==> config.mk <==
export PLATFORM = asap7
export DESIGN_NAME = logic_unit
export DESIGN_NICKNAME = d
export VERILOG_FILES = /design/src/rtl/logic_unit_pkg.sv /design/src/rtl/logic_unit_popcount.sv /design/src/rtl/logic_unit.sv
export SDC_FILE = /design/constraint.sdc
export NUM_CORES = 1
export LEC_CHECK = 0
export BUFFER_PORTS_ARGS = -buffer_cell BUFx2_ASAP7_75t_R
export CAP_MARGIN = 20
export CORE_ASPECT_RATIO = 1.2
export CORE_MARGIN = 1
export CORE_UTILIZATION = 44
export CORNER = WC
export CTS_CLUSTER_DIAMETER = 25
export DETAILED_ROUTE_END_ITERATION = 8
export PLACE_DENSITY = 0.75
export SLEW_MARGIN = 30
export SYNTH_ARGS = -nofsm -noshare
export SYNTH_HDL_FRONTEND = slang
export SYNTH_SLANG_ARGS = --single-unit
export TNS_END_PERCENT = 1
==> constraint.sdc <==
# times in ps, capacitances in fF
create_clock -name clk -period 1830 [get_ports clk]
set_clock_uncertainty 20 [all_clocks]
set_input_delay 366 -clock clk [delete_from_list [all_inputs] [get_ports clk]]
set_output_delay 366 -clock clk [all_outputs]
set_load 3 [all_outputs]
==> src/rtl/logic_unit_pkg.sv <==
// Shared definitions for the bitwise logic unit.
// Op codes and the op-code type used by the datapath.
package logic_unit_pkg;

  typedef logic [1:0] logic_op_t;

  localparam logic_op_t OP_AND = 2'b00;
  localparam logic_op_t OP_OR  = 2'b01;
  localparam logic_op_t OP_XOR = 2'b10;
  localparam logic_op_t OP_NOR = 2'b11;

  // Bits needed to count up to and including n ones.
  function automatic int count_width(input int n);
    return $clog2(n + 1);
  endfunction

endpackage

==> src/rtl/logic_unit_popcount.sv <==
// Combinational ones counter built as a balanced binary adder tree.
// Leaves are padded to a power of two; each level halves the node count.
module popcount
  import logic_unit_pkg::*;
#(
  parameter int WIDTH = 64,
  parameter int CW    = count_width(WIDTH)
) (
  input  logic [WIDTH-1:0] data,
  output logic [CW-1:0]    count
);

  localparam int LV = (WIDTH > 1) ? $clog2(WIDTH) : 0;
  localparam int N  = 1 << LV;

  for (genvar l = 0; l <= LV; l++) begin : g_lvl
    localparam int M = N >> l;
    logic [CW-1:0] s [M];
    for (genvar i = 0; i < M; i++) begin : g_node
      if (l == 0) begin : g_leaf
        if (i < WIDTH) begin : g_bit
          assign s[i] = CW'(data[i]);
        end else begin : g_pad
          assign s[i] = '0;
        end
      end else begin : g_sum
        assign s[i] = g_lvl[l-1].s[2*i] + g_lvl[l-1].s[2*i+1];
      end
    end
  end

  assign count = g_lvl[LV].s[0];

endmodule

==> src/rtl/logic_unit.sv <==
// 64-bit AND/OR/XOR/NOR unit with combinational result and zero flag,
// plus a registered copy carrying zero flag and ones count.
module logic_unit
  import logic_unit_pkg::*;
#(
  parameter int WIDTH = 64,
  parameter int CW    = $clog2(WIDTH + 1)
) (
  input  logic             clk,
  input  logic             rst,
  input  logic [WIDTH-1:0] a,
  input  logic [WIDTH-1:0] b,
  input  logic_op_t        op,
  input  logic             in_valid,
  output logic [WIDTH-1:0] y,
  output logic             zero,
  output logic             out_valid,
  output logic [WIDTH-1:0] y_q,
  output logic             zero_q,
  output logic [CW-1:0]    ones_q
);

  logic [CW-1:0] ones;

  always_comb begin
    y = '0;
    unique case (op)
      OP_AND: y = a & b;
      OP_OR:  y = a | b;
      OP_XOR: y = a ^ b;
      OP_NOR: y = ~(a | b);
      default: y = '0;
    endcase
  end

  assign zero = ~|y;

  popcount #(
    .WIDTH (WIDTH),
    .CW    (CW)
  ) u_popcount (
    .data  (y),
    .count (ones)
  );

  always_ff @(posedge clk or posedge rst) begin
    if (rst) begin
      out_valid <= 1'b0;
      y_q       <= '0;
      zero_q    <= 1'b0;
      ones_q    <= '0;
    end else begin
      out_valid <= in_valid;
      if (in_valid) begin
        y_q    <= y;
        zero_q <= zero;
        ones_q <= ones;
      end
    end
  end

endmodule

# ---- Yosys cells after proc, flatten, opt, wreduce, memory -nomap -nowiden
# Cells that the tools add are included.
dict set report totals {
  mem_count 0
  latchBits 0
  wordCells 78
  register_bits 73
  input_bits 133
  output_inout_bits 138
  romBits 0
  mem_bits_rw 0
}
dict set report op_classes {
  bitwise 4
  mux 1
  n_reduce_logical 3
  n_div 0
  shift 0
  n_eq_ne 3
  magnitude_cmp 0
  mul 0
  addsub 63
}
# cell count
set op_table {}
lappend op_table {{$pmux W64 S4} 1}
lappend op_table {{$add A7 B7 Y7} 31}
lappend op_table {{$add A1 B1 Y2} 32}
lappend op_table {{$and A64 B64 Y64} 1}
lappend op_table {{$not A64 Y64} 1}
lappend op_table {{$or A64 B64 Y64} 1}
lappend op_table {{$reduce_or A64 Y1} 1}
lappend op_table {{$xor A64 B64 Y64} 1}
lappend op_table {{$eq A2 B2 Y1 const B} 2}
lappend op_table {{$eq A2 B1 Y1 const B} 1}
lappend op_table {{$logic_not A2 Y1} 1}
lappend op_table {{$logic_not A1 Y1} 1}

# ---- Depth between registers and ports, before layout
# Gate-level depths: netlist of run 1.
dict set report depth {
  word_depth 9
  ltp_mapped 28
  ltp_nobuf 25
}

# ---- Cells and area by module
# From an unflattened synthesis of run 1, not the netlist that was laid out.
dict set report hier_totals {
  hier_cells 1124
  area_unflattened_um2 132.780
}
# module instances cells_each seq_area_each_um2 area_per_inst_um2
set by_module_without_submodules {}
lappend by_module_without_submodules {logic_unit 1 896 27.673 108.198}
lappend by_module_without_submodules {popcount 1 228 0.000 24.582}

# ---- Least setup slack after synthesis of run 1
# OpenSTA, ideal clock, no wires.
dict set report synth_timing {
  path_type {input-to-reg}
  start {in op[0]}
  end {reg ones_q[4]}
  path_buffers 4
  setup_slack_ps 164.3
  t_arrival_ps 1611.3
  path_stages 24
  t_required_ps 1775.5
  setup_ps 34.5
  path_cell_list {BUFx6f BUFx12f BUFx3 OA21x2 AO21x1 NAND2x1 OA21x2 BUFx2 XNOR2x2 FAx1 FAx1 INVx1 FAx1 FAx1 XNOR2x2 FAx1 XOR2x2 FAx1 INVx1 FAx1 MAJx2 MAJx2 XOR2x2 OA21x2}
}
dict set report synth_via {
  elab_chain_len 8
  word_cells_on_any_way 68
  classes_between {add/sub: 63; eq/ne: 3; mux: 1; reduce/logical: 1}
}
# element line
set synth_rtl {}
lappend synth_rtl {{from (decl)} logic_unit.sv:13} ;# input logic_op_t op,
lappend synth_rtl {{$eq A2 B2 Y1 (tied with other cells)} logic_unit.sv:27} ;# unique case (op)
lappend synth_rtl {{$pmux W64 S4 (*)} logic_unit.sv:27}
lappend synth_rtl {{via y[59]} logic_unit.sv:15} ;# output logic [WIDTH-1:0] y,
lappend synth_rtl {{$add A1 B1 Y2 (*)} logic_unit_popcount.sv:27} ;# assign s[i] = g_lvl[l-1].s[2*i] + g_lvl[l-1].s[2*i+1];
lappend synth_rtl {{$add A7 B7 Y7 (*) (5 in a row)} logic_unit_popcount.sv:27}
lappend synth_rtl {{to (signal assigned)} logic_unit.sv:57} ;# ones_q <= ones;
lappend synth_rtl {{to (decl)} logic_unit.sv:20} ;# output logic [CW-1:0] ones_q
# The timed path passes the listed nets; every way through them passes the cells marked *.
# A chain may end at the register's enable or synchronous reset.

# ---- Final worst setup path of run 1
dict set report layout_timing {
  start {in op[0]}
  end {reg ones_q[4]}
}
dict set report layout_via {
  elab_chain_len 8
  word_cells_on_any_way 68
  classes_between {add/sub: 63; eq/ne: 3; mux: 1; reduce/logical: 1}
}
# element line
set layout_rtl {}
lappend layout_rtl {{$eq A2 B2 Y1 (tied with other cells)} logic_unit.sv:27}
lappend layout_rtl {{$pmux W64 S4 (*)} logic_unit.sv:27}
lappend layout_rtl {{$add A1 B1 Y2} logic_unit_popcount.sv:27}
lappend layout_rtl {{$add A7 B7 Y7 (4 in a row)} logic_unit_popcount.sv:27}
lappend layout_rtl {{$add A7 B7 Y7 (*)} logic_unit_popcount.sv:27}
# Mark *: on every way between the ends. The rest lies on a longest branch, timed or not.

==> metrics, run 1 <==
worst slack at placement=29.4 ps; TritonCTS clock tree=done; Final period util=0.937; IO Pins=271; synthesized area=145 um^2; top cell type's share of synthesized area=0.191; post-route setup TNS=0 ps; Worst Setup Slack, final=116 ps; fmax=583 MHz; Crit Path Class=primary input to register; port bufs=270; worst r2r src=zero_q; Max Cap Violations=0; cell area after layout=166 um^2; Synth Instances=1196; hold path depth=1; flop2flop setup slack=1615 ps; cell taking the most area after synthesis=DFFASRHQNx1; worst-path fanout max=32; Root Buffer=BUFx4; Area Overhead vs Synth=14.4%; postcts setup bufs=0; RD Place Congestion=0.616; Hold EP=ones_q[6]; # hold bufs at CTS=0; Routed Antenna Nets=0; Pins Over Slew Limit=0; Hold Crit Class=register to register; share of flip-flops with an asynchronous set or reset=1.00; # setup viols final=0; largest net degree at the start of global routing=87; clk buf depth=2; synthesized area per cell=0.121 um^2; first-pass GRT wire length=5690 um; post-placement cell count=1563; Slew Limit Headroom=0.342; Finished Layout Cells=1582; routed vias=11.5k; Final nets=1619; DP Wirelength=3230 um; ant diodes=0; ys flop type=DFFASRHQNx1; H-tree lvl count=3; R2R Path End=zero_q; vias in the first global route=10.6k; die area=406 um^2; Area contributors post-synth=DFFASRHQNx1 (19%), AO21x1 (10%), FAx1 (7.6%); # clock sinks=73; WL final=3820 um; Placed Area=163 um^2; crit path DAT=1759 ps; Seq/Total Area, Yosys=0.191; crit path launch type=primary input; Worst setup EP type=register; synth warn=1; Post-CTS Resized=0; DRC=0; routed vias/inst=7.29; commonest non-fill, non-tap cell in the layout=BUFx2; total core area=326 um^2; status=finished clean; Synth cell types=41; GRT overflow=0; Die W=18.6 um; Detailed Route Iter0 Violations=273; router iterations before antenna repair=4; worst-skew pair later-pin latency=97 ps; Final min period=1714 ps; Starting Density=0.445; Worst-path clk slew=36 ps; overall die height=21.9 um; Yosys reg bits=73; critical path data required time=1875 ps; FP Rows=73; DR WL/cell=2.41 um; share of cells above drive strength 1=0.441; Worst Max-Slew Pin Slew=210 ps; Layout fillers=1827; R2R depth=2; RSZ-0062 raised after global routing=no; min-delay src=ones_q[6]; CTS buffer count=9; commonest cells after routing, fill and taps aside=BUFx2 (278), AO21x1 (168), INVx1 (159); GRT Total Usage=0.113; final hold vios=0
## worst max-delay path by stage
stage	start	endpoint	slack [ps]
2_1_floorplan	op[0]	ones_q[4]	164
3_3_place_gp	op[0]	ones_q[4]	48
3_5_place_dp	op[0]	ones_q[4]	29
4_1_cts	op[0]	ones_q[4]	138
5_1_grt	op[1]	ones_q[4]	83
6_report	op[0]	ones_q[4]	116
## cells in the mapped netlist, drive strengths merged (5+ instances only)
cell and n:
AND3 12, AOI211 14, AND4 11, AND2 38, XNOR2 60, DFFASRHQN 73, OAI21 61, OA21 74
XOR2 46, AOI21 8, FA 54, NAND2 48, OA221 8, AO31 10, AO222 5, INV 162
NOR2 73, AO211 9, AO21 168, MAJ 25, AND5 8, OA211 28, OR2 13, OA22 7
OAI22 8, OR3 12, BUF 139, OR5 9
## cell families (layout without fill, tap and decap cells)
kind of cell             count (synthesis)  after routing  synth area share
other                                    1             73          0.000302
XOR/XNOR                               106            106             0.117
AO/OA/AOI/OAI                          407            407             0.321
flip-flops                              73             73             0.191
AND/OR/NAND/NOR                        229            229             0.145
buffers and inverters                  301            469             0.127
adder cells (fa/ha/maj)                 79             79            0.0988
## final cells by class
type | count | area, um^2 | area share
well taps | 146 | 4.26 | 0.0257
clock buffers | 14 | 1.68 | 0.0101
clock inverters | 1 | 0.0729 | 0.000440
repair buffers | 292 | 22.9 | 0.138
inverters | 162 | 7.17 | 0.0433
multi-input cells | 821 | 98.8 | 0.596
flip-flops and latches | 73 | 27.7 | 0.167
tie cells | 73 | 3.19 | 0.0193
## layer usage
layer | wire, um | GRT usage
M7 | 0 | 0
M6 | 0 | 0
M5 | 238 | 0.0460
M4 | 451 | 0.0372
M3 | 1940 | 0.238
M2 | 1190 | 0.229
## critical path: stages
cell and delay [ps]:
BUFx8 47, INVx3 74, BUFx5 80, BUFx2 53
AO21x1 36, NAND2x1 14, OA21x2 37, XOR2x2 56
FAx1 121, XOR2x2 76, FAx1 85, FAx1 108
XNOR2x2 79, FAx1 134, XOR2x2 80, FAx1 42
INVx1 31, FAx1 43, MAJx2 58, MAJx2 47
XOR2x2 51, OA21x2 29
## flip-flops by register name (all words and copies together), names as in the netlist
register and flops:
ones_q 7, out_valid 1, y_q 64, zero_q 1
## per-stage QoR
stage           util  hold WS, ps
2_1_floorplan      -         59.5
3_3_place_gp   0.499         67.7
3_5_place_dp   0.500         67.8
4_1_cts        0.505         67.4
5_1_grt        0.509         70.2
6_report       0.509         67.9
Power of run 1 is not shown: default switching activity piles up to over one toggle a cycle in this logic, so the estimate is an artifact.
==> run 2, diff against run 1 <==
- CORE_UTILIZATION: 44 -> 50
- PLACE_DENSITY: 0.75 -> 0.82
==> run 2 against run 1 <==
  * Utilization increased by 7.3 points
  * Via count about the same
  * Register-to-register slack got worse by 3 ps
  * First-iteration DRC count increased by 14%
  * Critical endpoint unchanged
  * Largest cell class unchanged
==> metrics, run 2 (synthesized netlist as in run 1, its figures left out) <==
max reg flops=64; Worst-path clk slew=36 ps; Root Buffer=BUFx4; Post-CTS Resized=0; vias in the first global route=10.7k; port bufs=270; DR WL/cell=2.35 um; CP top delay family=adder cells; Largest stage delay, worst path=140 ps; Slew Limit Headroom=0.354; postcts setup bufs=0; CP startpoint=op[0]; cell area after layout=166 um^2; Max Cap Violations=0; DR WL M4=470 um; commonest non-fill, non-tap cell in the layout=BUFx2; Hold Crit Class=register to register; GRT Total Usage=0.123; fmax=586 MHz; Final nets=1624; RSZ-0062 raised after global routing=no; routed vias=11.5k; critical path data required time=1874 ps; Top Registers=y_q x64, ones_q x7; Pins Over Slew Limit=0; router iterations before antenna repair=4; first-pass GRT wire length=5650 um; CP max stage cell=FAx1; Final period util=0.933; Placed Area=163 um^2; min-delay src=ones_q[6]; Worst Max-Slew Pin Slew=207 ps; TritonCTS clock tree=done; crit path launch type=primary input; Crit path buffers/inverters=7; worst-path fanout max=46; # setup viols final=0; Detailed Route Iter0 Violations=311; worst-skew pair later-pin latency=93 ps; Routed Antenna Nets=0; WL M2=1140 um; CTS buffer count=9; commonest cells after routing, fill and taps aside=BUFx2 (281), AO21x1 (168), INVx1 (159); Worst setup EP type=register; final hold vios=0; # clock sinks=73; share of cells above drive strength 1=0.443; RD Place Congestion=0.572; largest net degree at the start of global routing=74; WL final=3720 um; DRC=0; worst r2r src=zero_q; status=finished clean; GRT overflow=0; Layout fillers=1583; Starting Density=0.509; FP Rows=68; clk buf depth=2; die area=362 um^2; total core area=285 um^2; routed wl M3=1850 um; Area Overhead vs Synth=14.3%; DP Wirelength=3160 um; Final min period=1708 ps; Crit Path Class=primary input to register; Die W=17.5 um; IO Pins=271; post-route setup TNS=0 ps; crit path DAT=1752 ps; CP Cell Sequence=BUFx8, BUFx5, OAI21x1, OA211x2, AO21x1, AND2x2, FAx1, INVx1, FAx1, INVx1, FAx1, FAx1, FAx1, INVx1, FAx1, INVx1, FAx1, INVx1, FAx1, MAJx2, MAJx2, XOR2x2, OA21x2; hold path depth=1; R2R depth=2; most frequent cell on the critical path=FAx1; H-tree lvl count=3; most flop-heavy register=y_q; routed vias/inst=7.31; ant diodes=0; # hold bufs at CTS=0; WP depth=23; overall die height=20.6 um
## run 2: routing by layer
metal,up-vias,part of all wire,track usage
M7,-,0,0
M6,0,0,0
M5,0,0.069,0.0524
M4,208,0.13,0.0367
M3,910,0.50,0.253
M2,6170,0.31,0.258
M1,4247,-,-
## run 2: final cells by class
class,instances,area (um^2),share of cell area
clock buffers,11,1.33,0.00801
clock inverters,5,0.437,0.00264
multi-input cells,821,98.8,0.596
flip-flops and latches,73,27.7,0.167
inverters,162,7.17,0.0433
well taps,136,3.97,0.0239
repair buffers,297,23.1,0.139
tie cells,73,3.19,0.0193
## run 2: final timing paths
check	slack (ps)	endpoint
setup / recovery	122	ones_q[4]
hold / removal	68	ones_q[6]
max in group asynchronous	1305	y_q[13]
hold reg to reg	68	ones_q[6]
setup reg to reg	1612	zero_q
min in group asynchronous	254	y_q[41]
## run 2: per-stage QoR
| stage | utilization | instances | hold slack, ps | worst slack [ps] |
|---|---|---|---|---|
| after floorplan | - | 1268 | 59.5 | 164 |
| after global placement | 0.572 | 1558 | 66.4 | 73.4 |
| after detailed placement | 0.572 | 1558 | 69.8 | 43.0 |
| after CTS | 0.578 | 1574 | 69.2 | 143 |
| after global routing | 0.582 | 1578 | 73.7 | 69.0 |
| final | 0.582 | 1578 | 68.4 | 122 |
Power of run 2 is left out for the same reason.
==> run 3, diff against run 2 <==
- clock period: 1830 -> 2130 ps (I/O delays scaled with it)
==> run 3 against run 2 <==
  * Utilization fell by 0.43 points
  * Critical path type unchanged
  * Setup slack gained 150 ps
  * Register-to-register slack improved by 300 ps
  * Hold slack worse by 3.7 ps
  * Final cell count fell by 0.95%
  * First-iteration DRC count decreased by 28%
  * Cell area shrank 0.74%
  * Largest cell class unchanged
  * Die area is the same
==> metrics, run 3 (synthesized netlist as in run 1, its figures left out) <==
min-delay src=ones_q[6]; Max Cap Violations=0; crit path DAT=1901 ps; DRC=0; largest net degree at the start of global routing=99; CTS buffer count=9; IO Pins=271; FP Rows=68; port bufs=270; WL final=3650 um; worst r2r src=zero_q; post-route setup TNS=0 ps; routed vias/inst=7.38; Area Overhead vs Synth=13.5%; clk buf depth=2; flop2flop setup slack=1913 ps; status=finished clean; CP endpoint=ones_q[4]; Slew Limit Headroom=0.341; Final nets=1609; commonest cells after routing, fill and taps aside=BUFx2 (270), AO21x1 (168), INVx1 (159); Top Registers=y_q x64, ones_q x7; router iterations before antenna repair=5; # setup viols final=0; Starting Density=0.509; H-tree lvl count=3; DP Wirelength=3060 um; ant diodes=0; commonest non-fill, non-tap cell in the layout=BUFx2; die area=362 um^2; Worst setup EP type=register; GRT overflow=0; Routed Antenna Nets=0; Pins Over Slew Limit=0; Final period util=0.873; worst slack at placement=184 ps; first-pass GRT wire length=5480 um; Worst Setup Slack, final=271 ps; worst-skew pair later-pin latency=92 ps; # hold bufs at CTS=0; critical path data required time=2172 ps; most flop-heavy register=y_q; Worst Max-Slew Pin Slew=211 ps; Root Buffer=BUFx4; CP startpoint=op[0]; overall die height=20.6 um; TritonCTS clock tree=done; DR WL/cell=2.34 um; RSZ-0062 raised after global routing=no; Worst-path clk slew=34 ps; postcts setup bufs=0; RD Place Congestion=0.605; crit path launch type=primary input; vias in the first global route=10.6k; share of cells above drive strength 1=0.437; total core area=285 um^2; max reg flops=64; worst-path fanout max=69; Hold Crit Class=register to register; R2R depth=2; Final min period=1859 ps; Post-CTS Resized=0; Detailed Route Iter0 Violations=223; # clock sinks=73; GRT Total Usage=0.119; Crit Path Class=primary input to register; routed vias=11.5k; fmax=538 MHz; Die W=17.5 um; final hold vios=0; R2R Path End=zero_q
==> run 3: layer usage <==
layer	vias to the layer above	wire length, um	global-route usage
M1	4219	-	-
M6	0	3	0
M7	-	0	0
M2	6319	1090	0.242
M5	3	200	0.0423
M3	815	1870	0.253
M4	184	489	0.0432
==> run 3: area by class of cell <==
class | count | area, um^2
well taps | 136 | 3.97
clock buffers | 13 | 1.68
clock inverters | 3 | 0.233
tie cells | 73 | 3.19
repair buffers | 282 | 21.7
fillers | 1502 | 120
inverters | 162 | 7.17
flip-flops and latches | 73 | 27.7
multi-input cells | 821 | 98.8
==> run 3: how the worst min path moves through the flow <==
stage	to	slack, ps	depth (start not counted)
CTS	ones_q[6]	65	1
global route	ones_q[6]	68	1
detailed placement	ones_q[6]	66	1
global placement	ones_q[6]	64	1
floorplan	ones_q[6]	59	1
finish	ones_q[6]	65	1
==> run 3: metrics by stage <==
step                      utilization  std cells  hold WS (ps)  instance area, um^2
after global routing            0.578       1563          67.7                  164
after detailed placement        0.567       1543          65.8                  161
final                           0.578       1563          64.7                  164
after CTS                       0.574       1559          65.4                  163
after global placement          0.567       1543          64.0                  161
after floorplan                     -       1268          59.5                  148
==> run 3: worst max-delay path, stage by stage <==
cell and delay (ps):
BUFx8 67, BUFx3 131, OA21x2 66, AO21x1 25, AO21x1 46, INVx1 39
NAND2x1 36, FAx1 111, FAx1 121, INVx1 33, FAx1 65, INVx1 27
FAx1 65, INVx1 28, FAx1 67, INVx1 34, FAx1 60, INVx1 27
FAx1 136, INVx1 41, FAx1 45, MAJx2 58, MAJx2 46, XOR2x2 50
OA21x2 29
Power of run 3 is left out for the same reason.
